File: src/rtl/decode_stage_if.sv
// Fetch-side and execute-side handshake bundle for decode_stage.
// Parameters must match the decode_stage instance they connect to.
interface decode_stage_if #(
    parameter int REG_WIDTH   = 8,
    parameter int NUM_REGS    = 12,
    parameter int STALL_CNT_W = 16
);
    localparam int RA_W = $clog2(NUM_REGS);

    logic                   instr_valid;
    logic [8:0]             instruction;
    logic                   instr_ready;
    logic                   out_ready;
    logic                   out_valid;
    logic [3:0]             alu_op;
    logic [RA_W-1:0]        rs_addr;
    logic [RA_W-1:0]        rt_addr;
    logic [RA_W-1:0]        rd_addr;
    logic [REG_WIDTH-1:0]   imm;
    logic                   reg_write;
    logic                   sel_imm;
    logic                   mem_read;
    logic                   mem_write;
    logic                   mem2reg;
    logic                   halted;
    logic [STALL_CNT_W-1:0] stall_count;

    modport master (
        output instr_valid, instruction, out_ready,
        input  instr_ready, out_valid, alu_op, rs_addr, rt_addr, rd_addr, imm,
               reg_write, sel_imm, mem_read, mem_write, mem2reg, halted, stall_count
    );

    modport slave (
        input  instr_valid, instruction, out_ready,
        output instr_ready, out_valid, alu_op, rs_addr, rt_addr, rd_addr, imm,
               reg_write, sel_imm, mem_read, mem_write, mem2reg, halted, stall_count
    );
endinterface

File: src/rtl/decode_stage.sv
// Registered decode stage for the 9-bit accumulator core: one-entry output register,
// sticky halt, and a load-use interlock enabled by DECODE_LOAD_USE_INTERLOCK_EN.
module decode_stage #(
    parameter int REG_WIDTH   = 8,
    parameter int NUM_REGS    = 12,
    parameter int STALL_CNT_W = 16
) (
    input  logic          clk,
    input  logic          rst_n,
    decode_stage_if.slave bus
);
    localparam int RA_W = $clog2(NUM_REGS);

    typedef struct packed {
        logic [3:0]           alu_op;
        logic [RA_W-1:0]      rs;
        logic [RA_W-1:0]      rt;
        logic [RA_W-1:0]      rd;
        logic [REG_WIDTH-1:0] imm;
        logic                 reg_write;
        logic                 sel_imm;
        logic                 mem_read;
        logic                 mem_write;
        logic                 mem2reg;
    } ctrl_t;

    function automatic logic is_halt(input logic [8:0] ins);
        return (ins[8:6] == 3'b111) && (ins[1:0] == 2'b11);
    endfunction

    function automatic ctrl_t decode(input logic [8:0] ins);
        ctrl_t d;
        d           = '0;
        d.rs        = RA_W'(ins[5:4]) + RA_W'(4);
        d.rt        = RA_W'(ins[3:2]);
        d.rd        = RA_W'(11);
        d.reg_write = 1'b1;
        case (ins[8:6])
            3'b000: begin
                d.alu_op = 4'(ins[1:0]);
                if (ins[1:0] == 2'b01) d.rt = RA_W'(ins[3:2]) + RA_W'(8);
                if (ins[1:0] == 2'b11) d.reg_write = 1'b0;
            end
            3'b001: begin
                if (ins[1]) begin
                    d = '0;
                end else begin
                    d.alu_op    = 4'd6;
                    d.mem_read  = !ins[0];
                    d.mem2reg   = !ins[0];
                    d.mem_write = ins[0];
                    d.reg_write = !ins[0];
                    if (!ins[0]) d.rd = RA_W'(ins[3:2]);
                end
            end
            3'b010, 3'b101: begin
                d.alu_op = ins[8] ? 4'd5 : 4'd4;
                d.rd     = RA_W'(ins[1:0]) + RA_W'(8);
            end
            3'b011: begin
                d.alu_op  = 4'd4;
                d.rd      = RA_W'(ins[3:2]);
                d.imm     = REG_WIDTH'(ins[1:0]);
                d.sel_imm = 1'b1;
            end
            3'b100: begin
                d.alu_op = 4'd6;
                d.rs     = RA_W'(ins[2:0]) + RA_W'(4);
                d.rd     = RA_W'(ins[5:3]);
            end
            3'b110: begin
                d.alu_op    = 4'd7;
                d.reg_write = 1'b0;
            end
            default: begin
                if (ins[1:0] == 2'b11) begin
                    d = '0;
                end else begin
                    d.alu_op = 4'd8 + 4'(ins[1:0]);
                    d.rd     = d.rs;
                end
            end
        endcase
        return d;
    endfunction

    // Stage p0: combinational decode of the presented instruction
    ctrl_t                  dec_p0;
    logic                   accept_p0;
    logic                   hazard_p0;
    // Stage p1: output register
    ctrl_t                  dec_p1;
    logic                   vld_p1;
    logic                   halted_p1;
    logic [STALL_CNT_W-1:0] stall_p1;

    assign dec_p0      = decode(bus.instruction);
    assign bus.instr_ready = !halted_p1 && !hazard_p0 && (!vld_p1 || bus.out_ready);
    assign accept_p0   = bus.instr_valid && bus.instr_ready;

`ifdef DECODE_LOAD_USE_INTERLOCK_EN
    function automatic logic reads_rs(input logic [8:0] ins);
        return !((ins[8:6] == 3'b001) && ins[1]) && !is_halt(ins);
    endfunction

    function automatic logic reads_rt(input logic [8:0] ins);
        case (ins[8:6])
            3'b000, 3'b111:         return ins[1:0] != 2'b11;
            3'b001:                 return ins[1:0] == 2'b01;
            3'b010, 3'b101, 3'b110: return 1'b1;
            default:                return 1'b0;
        endcase
    endfunction

    function automatic logic [STALL_CNT_W-1:0] sat_inc(input logic [STALL_CNT_W-1:0] v);
        return (&v) ? v : v + 1'b1;
    endfunction

    // A held LW whose destination feeds the incoming instruction blocks it until a bubble
    assign hazard_p0 = vld_p1 && dec_p1.mem_read && bus.instr_valid &&
                       ((reads_rs(bus.instruction) && (dec_p0.rs == dec_p1.rd)) ||
                        (reads_rt(bus.instruction) && (dec_p0.rt == dec_p1.rd)));

    always_ff @(posedge clk or negedge rst_n) begin
        if (!rst_n)         stall_p1 <= '0;
        else if (hazard_p0) stall_p1 <= sat_inc(stall_p1);
    end
`else
    assign hazard_p0 = 1'b0;
    assign stall_p1  = '0;
`endif

    always_ff @(posedge clk or negedge rst_n) begin
        if (!rst_n) begin
            vld_p1    <= 1'b0;
            dec_p1    <= '0;
            halted_p1 <= 1'b0;
        end else begin
            if (accept_p0) begin
                vld_p1 <= 1'b1;
                dec_p1 <= dec_p0;
            end else if (bus.out_ready) begin
                vld_p1 <= 1'b0;
            end
            if (accept_p0 && is_halt(bus.instruction)) halted_p1 <= 1'b1;
        end
    end

    assign bus.out_valid   = vld_p1;
    assign bus.alu_op      = dec_p1.alu_op;
    assign bus.rs_addr     = dec_p1.rs;
    assign bus.rt_addr     = dec_p1.rt;
    assign bus.rd_addr     = dec_p1.rd;
    assign bus.imm         = dec_p1.imm;
    assign bus.reg_write   = dec_p1.reg_write;
    assign bus.sel_imm     = dec_p1.sel_imm;
    assign bus.mem_read    = dec_p1.mem_read;
    assign bus.mem_write   = dec_p1.mem_write;
    assign bus.mem2reg     = dec_p1.mem2reg;
    assign bus.halted      = halted_p1;
    assign bus.stall_count = stall_p1;
endmodule

File: src/flat_wrapper.sv
// flat-port wrapper written by rule: the top's interface ports become plain ports
module decode_stage_flat 
#(
    parameter int REG_WIDTH   = 8,
    parameter int NUM_REGS    = 12,
    parameter int STALL_CNT_W = 16
)
  (clk, rst_n, bus_instr_valid, bus_instruction, bus_out_ready, bus_instr_ready, bus_out_valid, bus_alu_op, bus_rs_addr, bus_rt_addr, bus_rd_addr, bus_imm, bus_reg_write, bus_sel_imm, bus_mem_read, bus_mem_write, bus_mem2reg, bus_halted, bus_stall_count);
  decode_stage_if #(.REG_WIDTH(REG_WIDTH), .NUM_REGS(NUM_REGS), .STALL_CNT_W(STALL_CNT_W)) bus_i ();
  input  logic clk;
  input  logic rst_n;
  input wire logic [$bits(bus_i.instr_valid)-1:0] bus_instr_valid;
  input wire logic [$bits(bus_i.instruction)-1:0] bus_instruction;
  input wire logic [$bits(bus_i.out_ready)-1:0] bus_out_ready;
  output wire logic [$bits(bus_i.instr_ready)-1:0] bus_instr_ready;
  output wire logic [$bits(bus_i.out_valid)-1:0] bus_out_valid;
  output wire logic [$bits(bus_i.alu_op)-1:0] bus_alu_op;
  output wire logic [$bits(bus_i.rs_addr)-1:0] bus_rs_addr;
  output wire logic [$bits(bus_i.rt_addr)-1:0] bus_rt_addr;
  output wire logic [$bits(bus_i.rd_addr)-1:0] bus_rd_addr;
  output wire logic [$bits(bus_i.imm)-1:0] bus_imm;
  output wire logic [$bits(bus_i.reg_write)-1:0] bus_reg_write;
  output wire logic [$bits(bus_i.sel_imm)-1:0] bus_sel_imm;
  output wire logic [$bits(bus_i.mem_read)-1:0] bus_mem_read;
  output wire logic [$bits(bus_i.mem_write)-1:0] bus_mem_write;
  output wire logic [$bits(bus_i.mem2reg)-1:0] bus_mem2reg;
  output wire logic [$bits(bus_i.halted)-1:0] bus_halted;
  output wire logic [$bits(bus_i.stall_count)-1:0] bus_stall_count;
  assign bus_i.instr_valid = bus_instr_valid;
  assign bus_i.instruction = bus_instruction;
  assign bus_i.out_ready = bus_out_ready;
  assign bus_instr_ready = bus_i.instr_ready;
  assign bus_out_valid = bus_i.out_valid;
  assign bus_alu_op = bus_i.alu_op;
  assign bus_rs_addr = bus_i.rs_addr;
  assign bus_rt_addr = bus_i.rt_addr;
  assign bus_rd_addr = bus_i.rd_addr;
  assign bus_imm = bus_i.imm;
  assign bus_reg_write = bus_i.reg_write;
  assign bus_sel_imm = bus_i.sel_imm;
  assign bus_mem_read = bus_i.mem_read;
  assign bus_mem_write = bus_i.mem_write;
  assign bus_mem2reg = bus_i.mem2reg;
  assign bus_halted = bus_i.halted;
  assign bus_stall_count = bus_i.stall_count;
  decode_stage #(.REG_WIDTH(REG_WIDTH), .NUM_REGS(NUM_REGS), .STALL_CNT_W(STALL_CNT_W)) u_core (.clk(clk), .rst_n(rst_n), .bus(bus_i));
endmodule
File: config.mk
export PLATFORM = asap7
export DESIGN_NAME = decode_stage_flat
export DESIGN_NICKNAME = d
export VERILOG_FILES = /design/src/rtl/decode_stage_if.sv /design/src/rtl/decode_stage.sv /design/src/flat_wrapper.sv
export SDC_FILE = /design/constraint.sdc
export NUM_CORES = 1
export LEC_CHECK = 0
export BUFFER_PORTS_ARGS = -buffer_cell BUFx2_ASAP7_75t_R
export CAP_MARGIN = 20
export CELL_PAD_IN_SITES_DETAIL_PLACEMENT = 1
export CELL_PAD_IN_SITES_GLOBAL_PLACEMENT = 1
export CORE_UTILIZATION = 30
export CORNER = WC
export CTS_CLUSTER_DIAMETER = 30
export DETAILED_ROUTE_END_ITERATION = 16
export PLACE_DENSITY = 0.63
export SYNTH_ARGS = -nofsm -noshare
export SYNTH_HDL_FRONTEND = slang
export SYNTH_SLANG_ARGS = --single-unit
File: constraint.sdc
# times in ps, capacitances in fF
create_clock -name clk -period 950 [get_ports clk]
set_clock_uncertainty 20 [all_clocks]
set_input_delay 47.5 -clock clk [delete_from_list [all_inputs] [get_ports clk]]
set_output_delay 47.5 -clock clk [all_outputs]
set_load 1 [all_outputs]
File: asap7_excerpts/config.mk
# Excerpt of asap7/config.mk
# A value set with ?= is a default, which the design's own settings replace.
export DONT_USE_CELLS          = *x1p*_ASAP7* *xp*_ASAP7*
export DONT_USE_CELLS          += SDF* ICG*
export IO_PLACER_H             ?= M4
export IO_PLACER_V             ?= M5
export PLACE_DENSITY ?= 0.60
export MIN_ROUTING_LAYER       ?= M2
export MIN_CLK_ROUTING_LAYER   ?= M4
export MAX_ROUTING_LAYER       ?= M7
File: asap7_excerpts/tech.lef
# Excerpt of asap7/lef/asap7_tech_1x_201209.lef
LAYER M1
  TYPE ROUTING ;
  DIRECTION VERTICAL ;
  PITCH 0.036 ;
  WIDTH 0.018 ;
END M1
LAYER M2
  TYPE ROUTING ;
  DIRECTION HORIZONTAL ;
  WIDTH 0.018 ;
  PITCH 0.045 0.036 ;
END M2
LAYER M3
  TYPE ROUTING ;
  DIRECTION VERTICAL ;
  PITCH 0.036 ;
  WIDTH 0.018 ;
END M3
LAYER M4
  TYPE ROUTING ;
  DIRECTION HORIZONTAL ;
  PITCH 0.048 ;
  WIDTH 0.024 ;
END M4
LAYER M5
  TYPE ROUTING ;
  DIRECTION VERTICAL ;
  PITCH 0.048 ;
  WIDTH 0.024 ;
END M5
LAYER M6
  TYPE ROUTING ;
  DIRECTION HORIZONTAL ;
  PITCH 0.064 ;
  WIDTH 0.032 ;
END M6
LAYER M7
  TYPE ROUTING ;
  DIRECTION VERTICAL ;
  PITCH 0.064 ;
  WIDTH 0.032 ;
  TYPE ROUTING ;
  DIRECTION VERTICAL ;
END M7
# Excerpt of asap7/lef/asap7sc7p5t_28_R_1x_220121a.lef
SITE asap7sc7p5t
  CLASS CORE ;
  SIZE 0.054 BY 0.270 ;
END asap7sc7p5t
File: asap7_excerpts/setRC.tcl
# Excerpt of asap7/setRC.tcl
# kohm/um and fF/um, for estimates until the routed wires are extracted.
set_layer_rc -layer M2 -resistance 4.62311E-02 -capacitance 1.84542E-01
set_layer_rc -layer M3 -resistance 3.63251E-02 -capacitance 1.53955E-01
set_layer_rc -layer M4 -resistance 2.03083E-02 -capacitance 1.89434E-01
set_layer_rc -layer M5 -resistance 1.93005E-02 -capacitance 1.71593E-01
set_layer_rc -layer M6 -resistance 1.18619E-02 -capacitance 1.76146E-01
set_layer_rc -layer M7 -resistance 1.25311E-02 -capacitance 1.47030E-01
set_wire_rc -signal -resistance 3.23151E-02 -capacitance 1.73323E-01
set_wire_rc -clock -resistance 5.13971E-02 -capacitance 1.44549E-01
File: asap7_excerpts/cells.lib
/* Excerpt of the cell library that the flow read, with its values unchanged. It holds, for a
   selection of cell families, the type with the most instances after synthesis of the first run.
   Some cells of the worst setup path after layout of the first run are included. Some of that
   path's arcs have their delay table, in full. Units and nominal conditions, the same in each file,
   are given once. Everything else is left out. */
/* asap7/lib/NLDM/asap7sc7p5t_INVBUF_RVT_SS_nldm_220122.lib.gz */
library (asap7sc7p5t_INVBUF_RVT_SS_nldm_211120) {
  delay_model : table_lookup;
  capacitive_load_unit (1,ff);
  leakage_power_unit : "1pW";
  time_unit : "1ps";
  voltage_unit : "1V";
  nom_temperature : 100;
  nom_voltage : 0.63;
  operating_conditions (PVT_0P63V_100C) {
    process : 1;
    temperature : 100;
    voltage : 0.63;
  }
  cell (BUFx2_ASAP7_75t_R) {
    area : 0.0729;
    leakage_power () {
      value : 1885.9;
    }
    pin (Y) {
      direction : output;
      function : "A";
      max_capacitance : 92.16;
    }
    pin (A) {
      direction : input;
      capacitance : 0.5065;
    }
  }
  cell (INVx1_ASAP7_75t_R) {
    area : 0.04374;
    leakage_power () {
      value : 707.158;
    }
    pin (Y) {
      direction : output;
      function : "!A";
      max_capacitance : 46.08;
    }
    pin (A) {
      direction : input;
      capacitance : 0.578766;
    }
  }
}
/* asap7/lib/NLDM/asap7sc7p5t_OA_RVT_SS_nldm_211120.lib.gz */
library (asap7sc7p5t_OA_RVT_SS_nldm_211120) {
  lu_table_template (delay_template_7x7_x1) {
    variable_1 : input_net_transition;
    variable_2 : total_output_net_capacitance;
  }
  cell (OA31x2_ASAP7_75t_R) {
    area : 0.2187;
    pin (Y) {
      direction : output;
      function : "(A1 * B1) + (A2 * B1) + (A3 * B1)";
      max_capacitance : 92.16;
      timing () {
        related_pin : "A1";
        timing_sense : positive_unate;
        timing_type : combinational;
        cell_rise (delay_template_7x7_x1) {
          index_1 ("5, 10, 20, 40, 80, 160, 320");
          index_2 ("1.44, 2.88, 5.76, 11.52, 23.04, 46.08, 92.16");
          values ( \
            "39.5583, 45.8929, 56.6288, 76.0107, 113.396, 187.48, 335.189", \
            "41.0075, 47.3617, 58.0625, 77.4741, 114.858, 188.915, 336.653", \
            "44.0823, 50.4466, 61.1703, 80.561, 117.95, 192.028, 339.755", \
            "51.0581, 57.365, 68.0816, 87.4607, 124.84, 198.905, 346.632", \
            "63.6343, 70.0246, 80.8085, 100.151, 137.555, 211.662, 359.405", \
            "82.6402, 89.4146, 100.492, 120.187, 157.471, 231.602, 379.323", \
            "110.51, 117.967, 129.418, 148.822, 186.708, 260.881, 408.937" \
          );
        }
      }
    }
    pin (A1) {
      direction : input;
      capacitance : 0.82115;
    }
    pin (A2) {
      direction : input;
      capacitance : 0.825409;
    }
    pin (A3) {
      direction : input;
      capacitance : 1.00409;
    }
    pin (B1) {
      direction : input;
      capacitance : 0.466158;
    }
  }
}
/* asap7/lib/NLDM/asap7sc7p5t_SEQ_RVT_SS_nldm_220123.lib */
library (asap7sc7p5t_SEQ_RVT_SS_nldm_220123) {
  lu_table_template (delay_template_7x7) {
    variable_1 : input_net_transition;
    variable_2 : total_output_net_capacitance;
  }
  cell (DFFASRHQNx1_ASAP7_75t_R) {
    area : 0.37908;
    leakage_power () {
      value : 4004.39;
    }
    pin (QN) {
      direction : output;
      function : "IQN";
      max_capacitance : 46.08;
      timing () {
        related_pin : "CLK";
        timing_sense : non_unate;
        timing_type : rising_edge;
        cell_fall (delay_template_7x7) {
          index_1 ("5, 10, 20, 40, 80, 160, 320");
          index_2 ("0.72, 1.44, 2.88, 5.76, 11.52, 23.04, 46.08");
          values ( \
            "80.3453, 89.6984, 103.894, 124.444, 157.11, 215.258, 327.35", \
            "82.1774, 91.5516, 105.75, 126.286, 158.988, 217.08, 329.112", \
            "85.879, 95.2297, 109.433, 129.978, 162.66, 220.817, 332.963", \
            "92.7843, 102.134, 116.347, 136.878, 169.595, 227.733, 339.94", \
            "103.8, 113.186, 127.4, 147.952, 180.674, 238.76, 350.848", \
            "119.48, 128.851, 143.06, 163.615, 196.357, 254.443, 366.515", \
            "141.763, 151.05, 165.217, 185.76, 218.484, 276.574, 388.898" \
          );
        }
      }
    }
    pin (CLK) {
      direction : input;
      capacitance : 0.433982;
    }
    pin (D) {
      direction : input;
      capacitance : 0.527811;
    }
    pin (RESETN) {
      direction : input;
      capacitance : 0.704025;
    }
    pin (SETN) {
      direction : input;
      capacitance : 1.02641;
    }
    ff (IQN,IQNN) {
      clear : "!SETN";
      clocked_on : "CLK";
      next_state : "!D";
      preset : "!RESETN";
    }
  }
}
/* asap7/lib/NLDM/asap7sc7p5t_SIMPLE_RVT_SS_nldm_211120.lib.gz */
library (asap7sc7p5t_SIMPLE_RVT_SS_nldm_211120) {
  lu_table_template (delay_template_7x7_x1) {
    variable_1 : input_net_transition;
    variable_2 : total_output_net_capacitance;
  }
  cell (OR3x1_ASAP7_75t_R) {
    area : 0.08748;
    pin (Y) {
      direction : output;
      function : "(A) + (B) + (C)";
      max_capacitance : 46.08;
      timing () {
        related_pin : "A";
        timing_sense : positive_unate;
        timing_type : combinational;
        cell_rise (delay_template_7x7_x1) {
          index_1 ("5, 10, 20, 40, 80, 160, 320");
          index_2 ("0.72, 1.44, 2.88, 5.76, 11.52, 23.04, 46.08");
          values ( \
            "19.2508, 24.1277, 33.4729, 51.9733, 88.7676, 162.32, 309.397", \
            "20.996, 25.8969, 35.2861, 53.7709, 90.582, 164.125, 311.192", \
            "24.4764, 29.3513, 38.6338, 57.1479, 93.9769, 167.518, 314.589", \
            "29.8602, 34.7739, 44.2274, 62.7723, 99.6396, 173.184, 320.258", \
            "37.109, 42.1131, 51.5927, 70.1864, 107.098, 180.652, 327.74", \
            "46.7594, 51.9287, 61.4441, 80.0881, 117.126, 190.811, 337.932", \
            "58.7727, 64.4175, 74.1775, 92.8254, 129.798, 203.563, 350.795" \
          );
        }
      }
    }
    pin (A) {
      direction : input;
      capacitance : 0.549179;
    }
    pin (B) {
      direction : input;
      capacitance : 0.510903;
    }
    pin (C) {
      direction : input;
      capacitance : 0.511424;
    }
  }
}
Word level (Yosys, flattened, before mapping)
Index checks and enable logic that the tools add are counted.
Storage, ports and cells
  register bits: 31
  latch bits: 0
  memory bits (writable): 0
  ROM bits: 0
  bits of input ports: 13
  output and inout bits: 48
  logic and storage cells: 65
  memories: 0
Cells by class
  add/sub/neg operators: 4
  multiply operators: 0
  divide/modulo/power cells: 0
  order comparisons: 0
  equal/unequal tests: 9
  shift-type cells: 0
  mux-type cells: 23
  bitwise operators: 0
  reduce and logical (&&, ||, !) cells: 17
Operator list (count)
  $pmux W4 S3: 2
  $pmux W4 S6: 1
  $mux W4: 5
  $pmux W4 S5: 1
  $mux W8: 2
  $pmux W8 S2: 1
  $eq A3 B3 Y1 const B: 4
  $reduce_or A6 Y1: 2
  $reduce_or A5 Y1: 2
  $add A2 B4 Y4 const B: 2
  $eq A3 B2 Y1 const B: 2
  $mux W3: 2
  $pmux W3 S2: 1
  $mux W1: 5
  $mux W5: 1
  $add A2 B3 Y4 const B: 1
  $add A3 B3 Y4 const B: 1
  $logic_and A1 B1 Y1: 4
  $pmux W1 S4: 1
  $reduce_or A2 Y1: 2
  $reduce_or A4 Y1: 1
  $eq A3 B1 Y1 const B: 1
  $logic_not A1 Y1: 3
  $logic_not A3 Y1: 1
  5 further kinds: 5

Logic depth before layout (Yosys ltp)
Gate-level depths: netlist of the first run.
  depth in word-level cells: 5
  gate-level depth with buffers: 6
  depth with buffers taken out: 4

Worst setup path before layout of the first run
No wires, ideal clock.
  kind: reg2reg
  from: register u_core.vld_p1 (netlist: u_core.bus.out_valid)
  to: register u_core.dec_p1, in the netlist u_core.bus.alu_op[2]
  setup time: 37.1 ps
  data arrival time: 303.7 ps
  required time: 892.9 ps
  path slack: 589.1 ps
  stages on the path, launching flop included: 7
  path buffers: 2
  period minus slack after synthesis: 360.9 ps
  cells stage by stage: DFFASRHQNx1 -> OA21x2 -> BUFx12f -> AND2x4 -> BUFx12f -> OA211x2 -> AOI21x1
On the way
  cells in the longest elaborated chain, start to end: 4
RTL lines
  start, declared: line decode_stage.sv:93  | logic vld_p1;
  start signal, assigned: line decode_stage.sv:135  | vld_p1 <= 1'b0;
  start signal, assigned: line decode_stage.sv:140  | vld_p1 <= 1'b1;
  start signal, assigned: line decode_stage.sv:143  | vld_p1 <= 1'b0;
  $logic_not A1 Y1: line decode_stage.sv:98  | assign bus.instr_ready = !halted_p1 && !hazard_p0 && (!vld_p1 || bus.out_ready);
  $logic_or A1 B1 Y1: line decode_stage.sv:98
  $logic_and A1 B1 Y1: line decode_stage.sv:98
  net bus_instr_ready: line flat_wrapper.sv:15  | output wire logic [$bits(bus_i.instr_ready)-1:0] bus_instr_ready;
  $logic_and A1 B1 Y1: line decode_stage.sv:99  | assign accept_p0 = bus.instr_valid && bus.instr_ready;
  end signal, assigned: line decode_stage.sv:141  | dec_p1 <= dec_p0;
  end, declared: line decode_stage.sv:92  | ctrl_t dec_p1;
The timed path passes the listed nets, and every way through them passes these cells.
A chain may end at the register's enable or synchronous reset.

Worst setup path after layout of the first run
  from: register u_core.vld_p1 (netlist: u_core.bus.out_valid)
  to: register u_core.dec_p1, in the netlist u_core.bus.rd_addr[1]
On the way
  cells in the longest elaborated chain, start to end: 4
RTL lines (line)
  $logic_not A1 Y1: decode_stage.sv:98
  $logic_or A1 B1 Y1: decode_stage.sv:98
  $logic_and A1 B1 Y1: decode_stage.sv:98
  $logic_and A1 B1 Y1: decode_stage.sv:99
No other way between the ends.

The excerpt's cells in the synthesized netlist of the first run
Cells by type
  INVx1: count 29, area of all instances 1.268 um^2
  BUFx2: count 28, area of all instances 2.041 um^2
  DFFASRHQNx1: count 23, area of all instances 8.719 um^2
  OR3x1: count 5, area of all instances 0.437 um^2
  OA31x2: count 3, area of all instances 0.656 um^2
  types not in the excerpt (28): count 88, area of all instances 9.215 um^2
  all cells: count 176, area of all instances 22.337 um^2

Cell delays on the worst setup path of the routed design of the first run
With extracted wires. A load is pins plus wire; the timer also models wire resistance, so a delay can differ from the table's value at that load.
Start of the path
  kind: reg2reg
  launch clock arrival: 70.8 ps
Arc by arc
  DFFASRHQNx1: pins CLK->QN, edges rise->fall, input wire delay 0.0 ps, input slew 58.5 ps, load 2.32 fF, arc delay 115.9 ps, output arrival 186.7 ps
  OA21x2: pins A1->Y, edges fall->fall, input wire delay 0.1 ps, input slew 55.0 ps, load 6.60 fF, arc delay 63.5 ps, output arrival 250.3 ps
  NAND2x1: pins B->Y, edges fall->rise, input wire delay 0.5 ps, input slew 44.9 ps, load 15.53 fF, arc delay 120.8 ps, output arrival 371.6 ps
  OR3x1: pins A->Y, edges rise->rise, input wire delay 0.9 ps, input slew 242.5 ps, load 2.25 fF, arc delay 63.7 ps, output arrival 436.3 ps
  OA31x2: pins A1->Y, edges rise->rise, input wire delay 0.1 ps, input slew 41.1 ps, load 0.66 fF, arc delay 48.0 ps, output arrival 484.3 ps
End of the path
  data arrival time: 484.4 ps
  required time: 982.4 ps
  path slack: 498.0 ps

==> metrics.md, run 1 <==
| Metric | Value |
|---|---|
| Status | complete, no violations |
| Critical Path Sink Type | register |
| Largest family of logic cells by synthesized area | compound AO/OA/AOI/OAI gates |
| Vias | between 1500 and 2000 |
| # setup viols final | 0 |
| Clock slew at reported path FFs | slightly below 60 ps |
| Worst relative slew slack | about a quarter |
| P per Cell Area | roughly 2600 nW/um^2 |
| DR WL M4 | between 40 and 50 um |
| Pint | 45.0 uW |
| Die X | 10.6 um |
| Comb pwr share | 43.9% |
| Post-synthesis sequential area ratio | between 30% and 40% |
| Cells after Synth | about 180 |
| WP data required | 982 ps |
| Pin count of the biggest net entering global routing | 24 |
| Avg Synthesized Cell Area | between 0.1 and 0.15 sq um |
| Final Util | a little under two fifths |
| Clock Latency Late Sink | 71 ps |
| GR Overflow Total | 0 |
| Initial DRC Count | between 50 and 60 |
| Row count | 31 |
| Effective utilization at floorplan | about 31% |
| Crit Path Max Fanout | 21 |
| Die outline area | between 100 and 150 sq um |
| WP data arrival | between 400 and 500 ps |
| Port bufs | 37 |
| Die height | between 10 and 15 um |
| Placer Congestion | a little over 0.5 |
| Post-CTS setup-driven buffer insertion count | 0 |
| Cells on worst reg2reg path | 4 |
| Reg2reg setup slack | 498 ps |
| Adder-cell share of the synthesized area | less than 1% |
| Final Slew Violations | 0 |
| CP cell instances | OA21x2, NAND2x1, OR3x1, OA31x2 |
| Clock Path Buffers | 2 |
| First-pass GRT wire length | around 800 um |
| Clock Sinks | 23 |
| DRT antenna net count | 0 |
| Post-DP HPWL | 394 um |
| Tot GR Track Use | 5.45% |
| Worst path buffer plus inverter count | 0 |
| Area growth syn-to-layout | 19.4% |
| CORE AREA | 71.9 sq um |
| Switch share | 34.6% |
| Sequential share of power | between 40% and 50% |
| Root Driver | BUFx2 |
| Synth warnings | 1 |
| M3 WL | roughly 230 um |
| Switch Pwr | between 20 and 25 uW |
| FMAX | approximately 2200 MHz |
| Worst hold path stage count | 3 |
| Fill cells | 499 |
| DRC | 0 |
| Slew @ Worst Pin | around 240 ps |
| Vias per cell | between 5 and 6 |
| Setup TNS | 0 ps |
| Min-delay worst type | input pin to register |
| Critical path's top delay family | simple AND/OR/NAND/NOR gates |
| Post-synthesis compound-gate area fraction | between 20% and 30% |
| I/O pins | ~60 |
| Fraction of layout cells with a size suffix above 1 | 33.2% |
| Tcrit/Tclk final | between 40% and 50% |
| XOR/XNOR Fraction of Synth Area | 0% |
| Final Hold Fails | 0 |
| Max rail drop VDD | 0.500 mV |
| Synth Cell Area | 22.3 sq um |
| LEAKAGE | around 0.23 uW |
| Most common cell after layout, fill and taps aside | BUFx2 |
| RSZ-0062 raised after global routing | no |
| TritonCTS clock tree | done |
| CP startpoint kind | register |
| Critical setup path kind | register to register |
| H-tree levels | 1 |
| Avg WL per Cell | around 1.7 um |
| WP depth | 4 |
| Layout Nets | between 200 and 250 |
| Wire length on M2 | 200 um |
| Simple-gate share of the synthesized area | approximately 17% |
| Total wire length | roughly 500 um |
| Max-Cap Viols | 0 |
| Vias in the first global route | approximately 1600 |
| Diodes inserted | 0 |
| Synthesized flop and latch total | 23 |
| DRT Pass-1 Iters | 2 |
| CP max stage cell | NAND2x1 |
| Post-synth cell types | 33 |
| Final min period | 452 ps |
| Clock group share of total power | between 10 and 15% |
| Num CTS Buffers | 3 |
| Commonest non-fill, non-tap cells in the layout | 49 x BUFx2, 29 x INVx1, 23 x TIELOx1, 23 x DFFASRHQNx1, 23 x TIEHIx1 |
| Largest stage delay, worst path | 121 ps |
## what timing repair did
| item | in CTS | in global routing |
|---|---|---|
| setup endpoints to repair | 0 | 0 |
| resized for setup | 0 | 0 |
| hold buffers | 7 | 1 |
| endpoints found under the hold margin | 28 | 1 |
## metal layers
layer  global-route usage [%]  share of wire [%]
M3                       9.93                 45
M4                       2.43                9.7
M7                          0                  0
M6                          0                  0
M5                       2.30                4.9
M2                       12.1                 40
## power groups by stage
stage	Sequential [uW]	Combinational (uW)	Clock (uW)
final	28.7	30.3	10.1
after global routing	29.0	32.6	11.0
after CTS	28.7	30.8	10.3
after detailed placement	29.3	30.3	0
after global placement	29.3	30.2	0
after floorplan	29.1	24.2	0
## synthesized netlist by cell type, drive strengths merged
| cell | count | share of area, % |
|---|---|---|
| OR3 | 5 | 2.0 |
| BUF | 34 | 13 |
| OR2 | 1 | 0.39 |
| NOR2 | 4 | 1.6 |
| TIELO | 1 | 0.20 |
| MAJ | 1 | 0.59 |
| NAND2 | 5 | 2.0 |
| AO21 | 15 | 5.9 |
| OA33 | 1 | 0.65 |
| AND5 | 1 | 0.52 |
| AND2 | 7 | 3.0 |
| OAI21 | 2 | 1.0 |
| AO221 | 1 | 0.65 |
| OA31 | 3 | 2.9 |
| AO22 | 5 | 3.1 |
| INV | 29 | 5.7 |
| OA21 | 7 | 3.2 |
| DFFASRHQN | 23 | 39 |
| OA22 | 1 | 0.65 |
| AND4 | 7 | 3.3 |
| AOI21 | 3 | 1.6 |
| OA211 | 4 | 2.1 |
| TIEHI | 1 | 0.20 |
| AO32 | 4 | 2.1 |
| AND3 | 9 | 3.5 |
| OR4 | 2 | 0.91 |
## state kept, by name, summed over array words and instances, names as in the netlist, 2 cells and up
name,cells
u_core.bus.alu_op,4
u_core.bus.rs_addr,4
u_core.bus.imm,2
u_core.bus.rt_addr,3
u_core.bus.rd_addr,4
## final timing paths
check / start / to
max: u_core.bus.out_valid / u_core.bus.rd_addr[1]
min: bus_instruction[3] / u_core.bus.rt_addr[1]
max reg2reg: u_core.bus.out_valid / u_core.bus.rd_addr[1]
min reg2reg: u_core.bus.alu_op[2] / u_core.bus.alu_op[2]
max in group asynchronous: rst_n / u_core.bus.alu_op[2]
min in group asynchronous: rst_n / u_core.bus.rs_addr[2]
## worst register-to-register path: cells and delay by family, from the launching register on
| kind | cells | stage delay (ps) |
|---|---|---|
| and+or+nand+nor | 2 | 186 |
| DFF | 1 | 116 |
| AOI/OAI and AO/OA | 2 | 112 |
## kinds of logic (layout without fill, tap and decap cells)
logic type / after synthesis / count (layout)
simple gates: 41 / 41
fa+ha+maj: 1 / 1
compound gates: 46 / 46
other cells: 2 / 46
flops: 23 / 23
buf+inv: 63 / 78
## cell type report
class / instances / area [sq um] / share of cell area (%)
multi-input cells: 88 / 9.29 / 34.8
flip-flops and latches: 23 / 8.72 / 32.7
repair buffers: 45 / 3.28 / 12.3
tie cells: 46 / 2.01 / 7.55
well taps: 62 / 1.81 / 6.78
inverters: 29 / 1.27 / 4.76
clock buffers: 4 / 0.292 / 1.09
## metrics by stage
step / area, sq um / cells / power [uW] / setup slack (ps) / hold slack (ps)
finish: 26.7 / 297 / 69.1 / 498 / 6.26
global route: 26.7 / 297 / 72.5 / 478 / 1.14
CTS: 26.6 / 296 / 69.9 / 494 / 3.15
detailed placement: 25.8 / 285 / 59.6 / 498 / 48.6
global placement: 25.8 / 285 / 59.5 / 505 / 48.0
floorplan: 24.3 / 220 / 53.3 / 589 / -0.748
No activity file was read; power rests on OpenSTA's default activity.
==> inputs of run 2 (changes only) <==
clock period = 450 ps   (was 950 ps; I/O delays follow)
==> run 2 against run 1 <==
Global-route usage rose by 0.32 points. Worst hold slack got worse by 4.0 ps. Non-clock buffer count is 12 higher. Combinational power is 120% higher. Fmax rose by 17%. Critical path depth grew 1. Routed wire length grew 3.8%.
==> metrics.md, run 2 (same netlist as run 1, synthesis figures left out) <==
| Metric | Value |
|---|---|
| I/O pins | 61 |
| Worst hold path stage count | 4 |
| Clock Path Buffers | 2 |
| Area growth syn-to-layout | 23.3% |
| H-tree levels | 1 |
| Port bufs | 37 |
| Setup TNS | 0 ps |
| Placed insts | 288 |
| Tcrit/Tclk final | approximately 86% |
| Pin count of the biggest net entering global routing | 24 |
| DRC | 0 |
| Avg WL per Cell | between 1.5 and 2 um |
| R2r endpoint | u_core.bus.rt_addr[3] |
| Crit Path Max Fanout | 12 |
| Vias | 1762 |
| FMAX | roughly 2600 MHz |
| Total wire length | between 500 and 600 um |
| Die height | 10.6 um |
| DRT antenna net count | 0 |
| Most common cell after layout, fill and taps aside | BUFx2 |
| Root Driver | BUFx2 |
| Reg2reg start | u_core.bus.out_valid |
| Routing usage on M2 | a little over an eighth |
| # setup viols final | 0 |
| Die outline area | about 110 sq um |
| Fraction of layout cells with a size suffix above 1 | between 30% and 40% |
| Layout Nets | 261 |
| Max rail drop VDD | 1.11 mV |
| Clock Latency Late Sink | slightly above 70 ps |
| Initial DRC Count | 29 |
| WP data arrival | approximately 410 ps |
| Post-DP HPWL | about 400 um |
| RSZ-0062 raised after global routing | no |
| GR Overflow Total | 0 |
| Row count | 31 |
| M3 usage | between 10% and 20% |
| Tot GR Track Use | 5.77% |
| Clock slew at reported path FFs | roughly 62 ps |
| WHS | 2.28 ps |
| Final Hold Fails | 0 |
| Status | complete, no violations |
| CP max stage cell | DFFASRHQNx1 |
| Final Slew Violations | 0 |
| Reg2reg setup slack | approximately 63 ps |
| Max-Cap Viols | 0 |
| Placer Congestion | about 0.51 |
| Slew @ Worst Pin | around 160 ps |
| Die X | 10.6 um |
| CORE AREA | around 70 sq um |
| Final min period | between 300 and 400 ps |
| Hold EP | u_core.bus.rs_addr[3] |
| Cells on worst reg2reg path | 5 |
| Post-CTS setup-driven buffer insertion count | 0 |
| Commonest non-fill, non-tap cells in the layout | 61 x BUFx2, 29 x INVx1, 23 x TIELOx1, 23 x DFFASRHQNx1, 23 x TIEHIx1 |
| Post-route insts no fill | 309 |
| Worst relative slew slack | approximately half |
| First-pass GRT wire length | ~830 um |
| Largest stage delay, worst path | roughly 110 ps |
| DRT Pass-1 Iters | 2 |
| P per Cell Area | between 5000 and 6000 nW/um^2 |
| Gr busiest metal | M2 |
| LEAKAGE | ~0.24 uW |
| Hold Startpoint | bus_instruction[2] |
| WP data required | between 400 and 500 ps |
| Vias in the first global route | 1700 |
| Num CTS Buffers | 3 |
| TritonCTS clock tree | done |
| CP cell instances | OA21x2, BUFx2, AND2x4, AND5x1, AO21x1 |
| Critical Path Sink Type | register |
| Effective utilization at floorplan | 31.1% |
| Vias per cell | roughly 5.7 |
| Critical setup path kind | register to register |
| CP startpoint kind | register |
| Global routing M4 resource utilization | under 10% |
| Clock Sinks | 23 |
| Min-delay worst type | input pin to register |
| Final Power | roughly 150 uW |
| Diodes inserted | 0 |
-- run 2: cell types whose count changed in the layout (fill, tap and decap cells not counted) --
cell   delta
BUFx2    +12
-- run 2: area by class of cell --
type | count | area, sq um
fill | 491 | 44.3
multi-input combinational | 88 | 9.29
sequential | 23 | 8.72
timing repair buffer | 57 | 4.16
tie | 46 | 2.01
tap | 62 | 1.81
inverter | 29 | 1.27
clock buffer | 4 | 0.292
-- run 2: timing repair --
item,4_1_cts,5_1_grt
gates resized for setup,0,0
endpoints found under the hold margin,37,0
hold buffers,17,0
-- run 2: worst max-delay path by stage --
stage / startpoint / endpoint / slack (ps) / cells past startpoint
after floorplan: u_core.bus.out_valid / u_core.bus.alu_op[2] / 89 / 6
after global placement: u_core.bus.out_valid / u_core.bus.rt_addr[3] / 79 / 5
after detailed placement: u_core.bus.out_valid / u_core.bus.rt_addr[3] / 73 / 5
after CTS: u_core.bus.out_valid / u_core.bus.rt_addr[3] / 60 / 5
after global routing: u_core.bus.out_valid / u_core.bus.rt_addr[3] / 50 / 5
final: u_core.bus.out_valid / u_core.bus.rt_addr[3] / 63 / 5
-- run 2: per-stage QoR --
stage	worst slack, ps	area, sq um	util (%)
after CTS	60.1	27.5	38.3
after global placement	78.6	26.0	36.2
after floorplan	89.1	24.3	-
after detailed placement	72.5	26.0	36.2
after global routing	50.1	27.5	38.3
final	63.2	27.5	38.3
-- run 2: critical path, delay by kind of cell, from the launching register on --
family | cells | cell delay [ps]
AND/OR/NAND/NOR | 2 | 113
flip-flops | 1 | 110
AO/OA/AOI/OAI | 2 | 72
buffers and inverters | 1 | 45
-- run 2: per-layer routing --
metal	share of wire, %	wire, um	vias to the layer above
M7	0	0	-
M6	0	0	0
M5	5.0	26	0
M4	9.7	51	31
M3	44	230	99
M2	41	216	966
M1	-	-	666
-- run 2: report_power, final --
group | internal [uW] | total [uW] | switching (uW) | leakage [uW]
clock network | 7.07 | 21.6 | 14.5 | 0.00377
logic | 33.5 | 66.7 | 33.0 | 0.187
registers | 56.3 | 60.7 | 4.34 | 0.0535
